<file path="config.mk">
export PLATFORM = ihp-sg13g2
export DESIGN_NAME = prio_arbiter_8
export DESIGN_NICKNAME = d
export VERILOG_FILES = /design/src/rtl/prio_arbiter_8.sv
export SDC_FILE = /design/constraint.sdc
export NUM_CORES = 1
export LEC_CHECK = 0
export BUFFER_PORTS_ARGS = -buffer_cell sg13g2_buf_2
export CORE_MARGIN = 20
export CORE_UTILIZATION = 50
export DETAILED_ROUTE_END_ITERATION = 8
export MAX_ROUTING_LAYER = Metal4
export PLACE_DENSITY = 0.73
export REMOVE_ABC_BUFFERS = 1
export SLEW_MARGIN = 5
export SYNTH_ARGS = -nofsm -noshare
export SYNTH_HDL_FRONTEND = slang
export SYNTH_SLANG_ARGS = --single-unit
</file>
<file path="constraint.sdc">
create_clock -name clk -period 1.68 [get_ports clk]
set_input_delay 0.168 -clock clk [delete_from_list [all_inputs] [get_ports clk]]
set_output_delay 0.168 -clock clk [all_outputs]
set_load 0.05 [all_outputs]
</file>
<file path="src/rtl/prio_arbiter_8.sv">
// rtl/prio_arbiter_8.sv - 8-way registered-grant arbiter with hold timeout; PRIO_ARB_ROUND_ROBIN_EN selects round-robin search
module prio_arbiter_8 #(
    parameter int MAX_HOLD = 16,
    parameter int CNT_W    = 5
) (
    input  logic       clk,
    input  logic       rst_n,
    input  logic [7:0] req,
    output logic [7:0] gnt,
    output logic [2:0] gnt_idx,
    output logic       gnt_valid,
    output logic       timeout
);

    typedef enum logic {
        IDLE = 1'b0,
        BUSY = 1'b1
    } state_t;

    localparam bit               TIMEOUT_EN = (MAX_HOLD != 0);
    localparam logic [CNT_W-1:0] HOLD_MAX   = CNT_W'(MAX_HOLD);
    localparam logic [CNT_W-1:0] HOLD_LAST  = CNT_W'(MAX_HOLD - 1);

    state_t           state;
    logic [CNT_W-1:0] hold_cnt;
    logic [7:0]       mask;

    logic [7:0]       eff;
    logic             win_any;
    logic [2:0]       win_idx;
    logic             owner_req;
    logic             timeout_hit;

    assign eff         = req & ~mask;
    assign owner_req   = req[gnt_idx];
    assign timeout_hit = TIMEOUT_EN && owner_req && (hold_cnt == HOLD_LAST);

`ifdef PRIO_ARB_ROUND_ROBIN_EN
    logic [2:0] last_idx;
    logic [2:0] cand;

    // Search begins one past the previous winner and wraps; first hit wins.
    always_comb begin
        win_any = 1'b0;
        win_idx = 3'd0;
        cand    = 3'd0;
        for (int k = 0; k < 8; k++) begin
            cand = last_idx + 3'(k) + 3'd1;
            if (!win_any && eff[cand]) begin
                win_any = 1'b1;
                win_idx = cand;
            end
        end
    end
`else
    // Ascending scan so the highest set bit is the last one written.
    always_comb begin
        win_any = 1'b0;
        win_idx = 3'd0;
        for (int i = 0; i < 8; i++) begin
            if (eff[i]) begin
                win_any = 1'b1;
                win_idx = 3'(i);
            end
        end
    end
`endif

    always_ff @(posedge clk or negedge rst_n) begin
        if (!rst_n) begin
            state     <= IDLE;
            gnt       <= 8'h00;
            gnt_idx   <= 3'd0;
            gnt_valid <= 1'b0;
            timeout   <= 1'b0;
            hold_cnt  <= '0;
            mask      <= 8'h00;
`ifdef PRIO_ARB_ROUND_ROBIN_EN
            last_idx  <= 3'd7;
`endif
        end else begin
            timeout <= 1'b0;
            case (state)
                IDLE: begin
                    mask     <= 8'h00;
                    hold_cnt <= '0;
                    if (win_any) begin
                        state     <= BUSY;
                        gnt       <= 8'd1 << win_idx;
                        gnt_idx   <= win_idx;
                        gnt_valid <= 1'b1;
`ifdef PRIO_ARB_ROUND_ROBIN_EN
                        last_idx  <= win_idx;
`endif
                    end
                end
                BUSY: begin
                    if (hold_cnt != HOLD_MAX) begin
                        hold_cnt <= hold_cnt + 1'b1;
                    end
                    // Release takes precedence over a coincident timeout.
                    if (!owner_req) begin
                        state     <= IDLE;
                        gnt       <= 8'h00;
                        gnt_valid <= 1'b0;
                    end else if (timeout_hit) begin
                        state     <= IDLE;
                        gnt       <= 8'h00;
                        gnt_valid <= 1'b0;
                        timeout   <= 1'b1;
                        mask      <= 8'd1 << gnt_idx;
                    end
                end
                default: begin
                    state <= IDLE;
                end
            endcase
        end
    end

endmodule

</file>
==> out/summary.txt, run 1 <==
================================================================================
Type of the setup path with the least slack                         register to register
Clock tree from TritonCTS                                                  built
Post-Layout Inst Area                                                   2690 µm²
Worst max-slew margin expressed relative to the limit                      90.2%
Post-Place Setup Slack                                                  0.335 ns
Top cell type by total area after synthesis                         sg13g2_dfrbpq_1
Wire per inst                                                            26.0 µm
Top post-synthesis cells by area                                    sg13g2_dfrbpq_1 (54%), sg13g2_o21ai_1 (4.8%), sg13g2_nand2_1 (4.7%)
Vertical die dimension                                                    110 µm
Number of max-slew violations in the final report                              0
Pre-antenna DRT Iters                                                          4
Proportion of layout cells with a drive suffix above 1                     22.1%
Sum of routed wire length over all layers                                4230 µm
Worst setup SP type                                                     register
Non-filler instance count after layout                                       163
Largest delay share family, worst path                              multiplexers
Clk pin slew, worst setup/hold paths                                     0.05 ns
Total of flip-flops plus latches after synthesis                              27
Worst EP required                                                        1.75 ns
Number of instances in the synthesized netlist                               133
Largest net degree at the start of global routing                              9
Nature of the critical path endpoint                                    register
Total number of vias                                                       1,038
HPWL after detailed placement                                            3430 µm
Worst path arrival time                                                  1.46 ns
Area overhead of the layout relative to synthesis                          9.86%
Area share of the leading cell type in the synthesized netlist             54.0%
Run status                                                          complete, no violations
Post-layout minimum cycle time                                           1.39 ns
Cts repair resizes                                                             0
Antenna Violating Nets Remaining                                               0
Synth Warn #                                                                   1
Setup repair bufs after CTS                                                    0
Tap cells                                                                      0
Most common cell in the synthesized netlist                         sg13g2_dfrbpq_1
Instance area after placement                                           2610 µm²
Leak pwr                                                                  126 nW
Number of sinks handled by clock tree synthesis                               27
Total power density per cell area                                     700 nW/µm²
CTS hold repair buffers                                                        0
Detail-routed via count per cell                                            6.37
Max Cap Violations                                                             0
GRT Util Overall                                                           7.05%
DRC viols                                                                      0
Worst VDD drop                                                           7.08 mV
Setup TNS                                                                   0 ns
Insertion delay to the later sink of the worst-skew pair                 0.19 ns
Number of buffers on the longest clock path                                    2
Setup slack after layout                                                0.293 ns
Count of distinct cell types in the synthesized netlist                       30
Antenna diode instance count                                                   0
Number of buffers inserted during clock tree synthesis                         5
Transition at the pin with the smallest max-transition slack            0.246 ns
Post-synthesis area per instance                                        18.4 µm²
Largest incremental delay on the critical path                           0.24 ns
Gpl congestion                                                             0.637
Remaining global-route overflow                                                0
Cell Count Post-Placement                                                    157
Vias in the first global route                                             1,107
Post-synthesis cell area                                                2450 µm²
First-pass GRT wire length                                               6850 µm
Initial standard-cell utilization of the core                              54.7%
Buf+Inv Stages, Crit Path                                                      2
Final core area utilization                                                60.1%
Detailed Route Iter0 Violations                                               53
List of cells traversed by the critical path                        buf_2 -> mux2_1 -> mux4_1 -> nand2_2 -> o21ai_1 -> buf_1 -> a21o_1
Upper clock frequency limit                                              721 MHz
Setup repair after global routing missed its margin                           no
Number of top-level design ports                                              23
Seq/Total Area, Yosys                                                      54.0%
Horizontal die dimension                                                  110 µm
Number of rows created at floorplan                                           17
Number of endpoints failing setup at the final stage                           0
Class of the tightest hold or removal check                         primary input to asynchronous set/reset pin
Max-fanout violation count                                                     0
CTS Root Cell                                                       sg13g2_buf_4
Final clock skew                                                      0.00718 ns
H-tree level count                                                             2
Final-report hold violation count                                              0
Fin crit share                                                             82.6%
Std-Cell Core Area                                                      4470 µm²
Nets@finish                                                                  174
Top cells by instance count after synthesis                         sg13g2_dfrbpq_1 (27), sg13g2_nand2_1 (16), sg13g2_o21ai_1 (13)
Main flop type after synthesis                                      sg13g2_dfrbpq_1
Maximum fanout encountered on the critical timing path                         7
Number of antenna violations at the first check in global routing              0
DIE AREA                                                              12,100 µm²
Critical-path cell with the highest stage delay                     sg13g2_dfrbpq_1
I/O Buffers                                                                   22
================================================================================
## cells in the final DEF (no fill, tap or decap), types with 2 or more instances in the layout
master | Yosys | final
sg13g2_nand3_1 | 3 | 3
sg13g2_nor2_1 | 9 | 9
sg13g2_buf_4 | 2 | 5
sg13g2_xor2_1 | 2 | 2
sg13g2_nor3_1 | 4 | 4
sg13g2_inv_1 | 4 | 5
sg13g2_nor2b_1 | 6 | 6
sg13g2_nand2_1 | 16 | 16
sg13g2_mux2_1 | 5 | 5
sg13g2_nand4_1 | 2 | 2
sg13g2_o21ai_1 | 13 | 13
sg13g2_dfrbpq_1 | 27 | 27
sg13g2_xnor2_1 | 2 | 2
sg13g2_a21o_1 | 9 | 9
sg13g2_nand2b_1 | 7 | 7
sg13g2_and2_1 | 4 | 4
sg13g2_buf_2 | 0 | 23
sg13g2_buf_1 | 0 | 4
sg13g2_nor4_1 | 2 | 2
sg13g2_a21oi_1 | 3 | 3
sg13g2_nand2_2 | 2 | 2
## cell families after synthesis
kind of cell           share of synthesized area (%)
AO/OA/AOI/OAI                                   11.6
buffers and inverters                           3.93
flip-flops                                      54.0
multiplexers                                    6.08
XOR/XNOR                                        2.37
AND/OR/NAND/NOR                                 21.9
## through the flow
stage	total power (W)	hold WS, ns
final	0.00188	0.224
after global routing	0.00196	0.228
after CTS	0.00189	0.222
after detailed placement	0.00166	0.281
after global placement	0.00164	0.276
after floorplan	0.00149	0.260
## sequential cells by signal (all words and copies together), names as in the netlist
signal,cells
gnt_idx,3
gnt_valid,1
mask,8
timeout,1
state,1
gnt,8
hold_cnt,5
## worst paths after layout
| check | start | slack (ns) | cells past startpoint | end |
|---|---|---|---|---|
| max | gnt_idx[0]$_DFFE_PN0P_ | 0.29 | 7 | gnt_valid$_DFFE_PN0P_ |
| min | rst_n | 0.22 | 1 | mask[3]$_DFFE_PN0P_ |
| max reg2reg | gnt_idx[0]$_DFFE_PN0P_ | 0.29 | 7 | gnt_valid$_DFFE_PN0P_ |
| min reg2reg | mask[7]$_DFFE_PN0P_ | 0.29 | 2 | mask[7]$_DFFE_PN0P_ |
| max in group asynchronous | rst_n | 1.16 | 2 | timeout$_DFF_PN0_ |
| min in group clk | req[5] | 0.26 | 4 | gnt[5]$_DFFE_PN0P_ |
## per-layer routing
| metal | wire (µm) | global-route usage (%) |
|---|---|---|
| Metal4 | 68 | 0 |
| Metal2 | 2190 | 12.4 |
| Metal3 | 1980 | 8.36 |
| Metal5 | 0 | - |
## power by group
part | internal (W) | switching (W)
Combinational | 0.000211 | 0.000312
Sequential | 0.00103 | 0.0000947
Clock | 0.000112 | 0.000124
## final cells by class
| type | count | area (µm²) |
|---|---|---|
| clock buffer | 5 | 72.6 |
| timing repair buffer | 27 | 238 |
| inverter | 4 | 21.8 |
| fill | 236 | 1780 |
| sequential | 27 | 1320 |
| clock inverter | 1 | 5.44 |
| multi-input combinational | 99 | 1030 |
(Power assumes the default switching activity.)
==> inputs of run 2 (changes only) <==
==> constraint.sdc (replaced) <==
create_clock -name clk -period 1.4 [get_ports clk]
set_input_delay 0.14 -clock clk [delete_from_list [all_inputs] [get_ports clk]]
set_output_delay 0.14 -clock clk [all_outputs]
set_load 0.05 [all_outputs]
==> out/summary.txt, run 2 (synthesis results as in run 1) <==
================================================================================
Metal3 Usage GRT                                                           8.51%   +0.15 points
Setup TNS                                                                   0 ns   unchanged
Number of buffers inserted during clock tree synthesis                         5   unchanged
Most common library cell in the layout ignoring fill and taps       sg13g2_dfrbpq_1
Post-Place Setup Slack                                                  0.110 ns   -0.225 ns
Number of cells on the critical path                                           6   -1
Class of the tightest hold or removal check                         primary input to asynchronous set/reset pin
List of cells traversed by the critical path                        mux2_1 -> mux4_1 -> nand2_2 -> o21ai_1 -> buf_1 -> a21o_1
First-pass GRT wire length                                               7030 µm   +2.6%
Setup slack, reg-to-reg                                                  0.07 ns   -0.22 ns
Worst EP required                                                        1.48 ns   -0.27 ns
Max-fanout violation count                                                     0   unchanged
Type of the setup path with the least slack                         register to register
I/O Buffers                                                                   22   unchanged
Largest incremental delay on the critical path                           0.30 ns   +0.06 ns
Vias in the first global route                                             1,108   +0.090%
Nets@finish                                                                  176   +1.1%
Antenna Violating Nets Remaining                                               0   unchanged
Antenna diode instance count                                                   0   unchanged
Number of cell instances on the worst register-to-register path                6   -1
Upper clock frequency limit                                              753 MHz   +4.5%
Fin crit share                                                             94.8%   +12 points
DIE AREA                                                              12,100 µm²   unchanged
Top Usage Layer GRT                                                       Metal2
Final-report hold violation count                                              0   unchanged
Run status                                                          complete, no violations
CTS hold repair buffers                                                        0   unchanged
Remaining global-route overflow                                                0   unchanged
Critical-path cell with the highest stage delay                     sg13g2_dfrbpq_1
Number of rows created at floorplan                                           17   unchanged
Flop pwr share                                                             58.9%   -0.8 points
Setup repair bufs after CTS                                                    0   unchanged
Pre-antenna DRT Iters                                                          4   unchanged
Max Cap Violations                                                             0   unchanged
Final Total Pwr                                                        0.00227 W   +21%
Crit path to                                                        gnt[7]$_DFFE_PN0P_
Total power density per cell area                                     841 nW/µm²   +20%
Area overhead of the layout relative to synthesis                          10.4%
Worst path arrival time                                                  1.41 ns   -0.05 ns
Worst max-slew margin expressed relative to the limit                      90.9%   +0.74 points
Final clock skew                                                      0.00546 ns   -0.00172 ns
Number of buffers on the longest clock path                                    2   unchanged
NetSw                                                                 0.000645 W   +22%
H-tree level count                                                             2   unchanged
Cts repair resizes                                                             0   unchanged
Relative contribution of combinational cells to total power                28.2%   +0.4 points
Maximum fanout encountered on the critical timing path                         8   +1
Worst VDD drop                                                           6.11 mV   -14%
Buf+Inv Stages, Crit Path                                                      1   -1
Detailed Route Iter0 Violations                                               59   +11%
Critical register-to-register path endpoint                         gnt[7]$_DFFE_PN0P_
Number of endpoints failing setup at the final stage                           0   unchanged
Tap cells                                                                      0   unchanged
DRC viols                                                                      0   unchanged
Clock network fraction of total power                                      12.9%   +0.4 points
Transition at the pin with the smallest max-transition slack            0.227 ns   -0.0185 ns
Leak pwr                                                                  123 nW   -2.7%
Post-layout minimum cycle time                                           1.33 ns   -0.0592 ns
Gpl congestion                                                             0.644   +0.99%
Final core area utilization                                                60.4%   +0.28 points
Number of antenna violations at the first check in global routing              0   unchanged
GRT Util Overall                                                           7.22%   +0.17 points
Clock tree from TritonCTS                                                  built
HPWL after detailed placement                                            3390 µm   -1.2%
Largest delay share family, worst path                              multiplexers
Fraction of power spent switching nets                                     28.4%   +0.22 points
GR Metal2 Demand/Resource                                                  12.7%   +0.36 points
Crit path launch                                                    gnt_idx[0]$_DFFE_PN0P_
Clk pin slew, worst setup/hold paths                                     0.05 ns   about the same
Number of top-level design ports                                              23   unchanged
Insertion delay to the later sink of the worst-skew pair                 0.19 ns   about the same
Wire per inst                                                            26.0 µm   +0.31%
Std-Cell Core Area                                                      4470 µm²   unchanged
Setup repair after global routing missed its margin                           no
Post-Layout Inst Area                                                   2700 µm²   +0.47%
Number of max-slew violations in the final report                              0   unchanged
Setup slack after layout                                               0.0721 ns   -0.221 ns
Metal4 global-route usage                                                     0%   unchanged
Detail-routed via count per cell                                            6.41   +0.69%
CTS Root Cell                                                       sg13g2_buf_4
Initial standard-cell utilization of the core                              54.7%   unchanged
Vertical die dimension                                                    110 µm   unchanged
Cell-internal power                                                    0.00163 W   +20%
Most used cells in the layout excluding fill and tap cells          sg13g2_dfrbpq_1 (27), sg13g2_buf_2 (22), sg13g2_nand2_1 (16)
Instance area after placement                                           2620 µm²   +0.49%
Number of sinks handled by clock tree synthesis                               27   unchanged
Proportion of layout cells with a drive suffix above 1                     21.2%   -0.87 points
Largest net degree at the start of global routing                              9   unchanged
Startpoint of the worst register-to-register path                   gnt_idx[0]$_DFFE_PN0P_
Total number of vias                                                       1,058   +1.9%
Horizontal die dimension                                                  110 µm   unchanged
Worst setup SP type                                                     register
Nature of the critical path endpoint                                    register
Sum of routed wire length over all layers                                4300 µm   +1.5%
Largest registers                                                   gnt: 8 flops, mask: 8 flops, hold_cnt: 5 flops
================================================================================
run 2: power by group through the flow:
stage	clock, W	sequential (W)	combinational, W
after floorplan	0	0.00148	0.000308
after global placement	0	0.00135	0.000634
after detailed placement	0	0.00135	0.000640
after CTS	0.000302	0.00134	0.000646
after global routing	0.000325	0.00135	0.000690
final	0.000292	0.00134	0.000642
run 2: metrics by stage:
stage	std cells	hold WS, ns
2_1_floorplan	130	0.237
3_3_place_gp	159	0.275
3_5_place_dp	159	0.285
4_1_cts	165	0.192
5_1_grt	165	0.191
6_report	165	0.189
run 2: final cells by class:
type | instances | area, µm²
Sequential cell | 27 | 1320
Multi-Input combinational cell | 99 | 1030
Clock inverter | 1 | 5.44
Timing Repair Buffer | 29 | 250
Clock buffer | 5 | 72.6
Fill cell | 240 | 1770
Inverter | 4 | 21.8
run 2: worst min path at each step:
stage,slack (ns),startpoint,endpoint
2_1_floorplan,0.24,rst_n,gnt[0]$_DFFE_PN0P_
3_3_place_gp,0.27,mask[0]$_DFFE_PN0P_,mask[0]$_DFFE_PN0P_
3_5_place_dp,0.28,mask[7]$_DFFE_PN0P_,mask[7]$_DFFE_PN0P_
4_1_cts,0.19,rst_n,gnt_idx[2]$_DFFE_PN0P_
5_1_grt,0.19,rst_n,gnt_idx[2]$_DFFE_PN0P_
6_report,0.19,rst_n,gnt_idx[2]$_DFFE_PN0P_
run 2: layer usage:
metal / vias up / wire [µm]
Metal5: - / 0
Metal2: 491 / 2250
Metal4: 0 / 90
Metal1: 545 / -
Metal3: 22 / 1960
==> inputs of run 3 (changes only) <==
--- a/config.mk
+++ b/config.mk
@@ -9,9 +9,11 @@
 export CORE_MARGIN = 20
 export CORE_UTILIZATION = 50
 export DETAILED_ROUTE_END_ITERATION = 8
+export HOLD_SLACK_MARGIN = 0.15
 export MAX_ROUTING_LAYER = Metal4
-export PLACE_DENSITY = 0.73
+export PLACE_DENSITY = 0.69
 export REMOVE_ABC_BUFFERS = 1
+export SETUP_SLACK_MARGIN = 0.1
 export SLEW_MARGIN = 5
 export SYNTH_ARGS = -nofsm -noshare
 export SYNTH_HDL_FRONTEND = slang
==> out/summary.txt, run 3 (synthesis results as in run 1) <==
================================================================================
Clk pin slew, worst setup/hold paths                                     0.05 ns   about the same
Flop pwr share                                                             58.7%   -0.2 points
Worst VDD drop                                                           6.91 mV   +13%
Run status                                                          complete, no violations
Metal3 routed WL                                                         1870 µm   -4.6%
Post-layout minimum cycle time                                           1.19 ns   -0.134 ns
Fraction of power spent switching nets                                     28.1%   -0.31 points
DIE AREA                                                              12,100 µm²   unchanged
CTS Root Cell                                                       sg13g2_buf_4
Critical-path cell with the highest stage delay                     sg13g2_dfrbpq_1
DRC viols                                                                      0   unchanged
Worst hold margin                                                       0.163 ns   -0.0257 ns
Post-Place Setup Slack                                                  0.113 ns   +0.00304 ns
Antenna Violating Nets Remaining                                               0   unchanged
Most used cells in the layout excluding fill and tap cells          sg13g2_dfrbpq_1 (27), sg13g2_buf_2 (22), sg13g2_nand2_1 (16)
First-pass GRT wire length                                               6960 µm   -1.1%
Instance area after placement                                           2630 µm²   +0.28%
Final clock skew                                                      0.00733 ns   +0.00187 ns
Std-Cell Core Area                                                      4470 µm²   unchanged
Leak pwr                                                                  122 nW   -0.47%
Number of buffers inserted during clock tree synthesis                         5   unchanged
Max Cap Violations                                                             0   unchanged
Number of antenna violations at the first check in global routing              0   unchanged
Total number of vias                                                       1,027   -2.9%
Most common library cell in the layout ignoring fill and taps       sg13g2_dfrbpq_1
H-tree level count                                                             2   unchanged
Number of sinks handled by clock tree synthesis                               27   unchanged
Transition at the pin with the smallest max-transition slack            0.228 ns   +0.000258 ns
Number of endpoints failing setup at the final stage                           0   unchanged
Metal2 layer wirelength in the final routing                             2300 µm   +2.3%
Total power density per cell area                                     835 nW/µm²   -0.72%
Number of max-slew violations in the final report                              0   unchanged
NetSw                                                                 0.000637 W   -1.3%
Sum of routed wire length over all layers                                4280 µm   -0.40%
List of cells traversed by the critical path                        mux2_1 -> mux4_1 -> nand2_2 -> o21ai_1 -> buf_1 -> a21o_1
Nets@finish                                                                  178   +1.1%
Tap cells                                                                      0   unchanged
Final core area utilization                                                60.7%   +0.32 points
Upper clock frequency limit                                              837 MHz   +11%
Largest registers                                                   gnt: 8 flops, mask: 8 flops, hold_cnt: 5 flops
Post-Layout Inst Area                                                   2720 µm²   +0.54%
Number of rows created at floorplan                                           17   unchanged
Maximum fanout encountered on the critical timing path                         7   -1
Clock network fraction of total power                                      12.8%   about the same
Clock tree from TritonCTS                                                  built
Remaining global-route overflow                                                0   unchanged
Cell-internal power                                                    0.00163 W   +0.25%
Number of buffers on the longest clock path                                    2   unchanged
Insertion delay to the later sink of the worst-skew pair                 0.20 ns   about the same
I/O Buffers                                                                   22   unchanged
Worst path arrival time                                                  1.27 ns   -0.14 ns
Relative contribution of combinational cells to total power                28.5%   +0.3 points
Setup repair after global routing missed its margin                           no
Max-fanout violation count                                                     0   unchanged
Number of top-level design ports                                              23   unchanged
Largest net degree at the start of global routing                              9   unchanged
Setup TNS                                                                   0 ns   unchanged
HPWL after detailed placement                                            3470 µm   +2.5%
Antenna diode instance count                                                   0   unchanged
Gpl congestion                                                             0.639   -0.78%
Horizontal die dimension                                                  110 µm   unchanged
Final-report hold violation count                                              0   unchanged
Vias in the first global route                                             1,107   -0.090%
Setup slack after layout                                                0.206 ns   +0.134 ns
Worst max-slew margin expressed relative to the limit                      90.9%   about the same
Proportion of layout cells with a drive suffix above 1                     21.0%   -0.25 points
Detail-routed via count per cell                                            6.15   -4.1%
Fin crit share                                                             85.3%   -9.6 points
GRT Util Overall                                                           7.28%   +0.059 points
Pre-antenna DRT Iters                                                          4   unchanged
Total Metal4 wirelength after detailed routing                            111 µm   +23%
Area overhead of the layout relative to synthesis                          11.0%
Initial standard-cell utilization of the core                              54.7%   unchanged
Detailed Route Iter0 Violations                                               55   -6.8%
Worst setup SP type                                                     register
Nature of the critical path endpoint                                    register
Worst EP required                                                        1.48 ns   about the same
Vertical die dimension                                                    110 µm   unchanged
Class of the tightest hold or removal check                         primary input to asynchronous set/reset pin
Largest incremental delay on the critical path                           0.27 ns   -0.03 ns
Type of the setup path with the least slack                         register to register
Wire per inst                                                            25.6 µm   -1.6%
================================================================================
[run 3: cell types whose count changed in the layout (fill, tap and decap cells not counted), sizes merged]
| cell | before | now |
|---|---|---|
| buf | 34 | 36 |
[run 3: per-layer routing]
layer | share of wire [%] | global-route usage, %
Metal2 | 54 | 12.9
Metal3 | 44 | 8.06
Metal4 | 2.6 | 0.592
Metal5 | 0 | -
[run 3: timing repair]
| action | 4_1_cts | 5_1_grt |
|---|---|---|
| setup buffers | 1 | 0 |
| endpoints found under the setup margin | 1 | 0 |
| gates resized for setup | 0 | 0 |
| hold buffers | 0 | 0 |
[run 3: final cells by class]
cell class              count  area [µm²]
multi-input cells          99        1030
repair buffers             31         265
fillers                   243        1760
flip-flops and latches     27        1320
inverters                   4        21.8
clock buffers               5        72.6
clock inverters             1        5.44
[run 3: worst paths after layout]
check | start | to | slack (ns) | cells after the start
hold / removal | rst_n | mask[3]$_DFFE_PN0P_ | 0.16 | 1
setup / recovery | gnt_idx[0]$_DFFE_PN0P_ | gnt[7]$_DFFE_PN0P_ | 0.21 | 6
min in group clk | req[4] | gnt[4]$_DFFE_PN0P_ | 0.23 | 4
hold reg to reg | mask[0]$_DFFE_PN0P_ | mask[0]$_DFFE_PN0P_ | 0.29 | 2
setup reg to reg | gnt_idx[0]$_DFFE_PN0P_ | gnt[7]$_DFFE_PN0P_ | 0.21 | 6
max in group asynchronous | rst_n | mask[4]$_DFFE_PN0P_ | 0.94 | 2
[run 3: worst max-delay path, delay by kind of cell, from the launching register on]
family,cells,cell delay [ns]
compound gates,2,0.21
buf+inv,1,0.12
flops,1,0.27
mux,2,0.42
simple gates,1,0.06
[run 3: metrics by stage]
| stage | total power, W | std cells |
|---|---|---|
| after floorplan | 0.00179 | 130 |
| after global placement | 0.00197 | 160 |
| after detailed placement | 0.00199 | 160 |
| after CTS | 0.00228 | 167 |
| after global routing | 0.00237 | 167 |
| final | 0.00227 | 167 |
[run 3: power groups by stage]
stage | Clock, W | Sequential (W) | Combinational, W
5_1_grt | 0.000327 | 0.00134 | 0.000700
6_report | 0.000290 | 0.00133 | 0.000646
3_5_place_dp | 0 | 0.00135 | 0.000639
3_3_place_gp | 0 | 0.00134 | 0.000632
2_1_floorplan | 0 | 0.00148 | 0.000308
4_1_cts | 0.000298 | 0.00133 | 0.000654
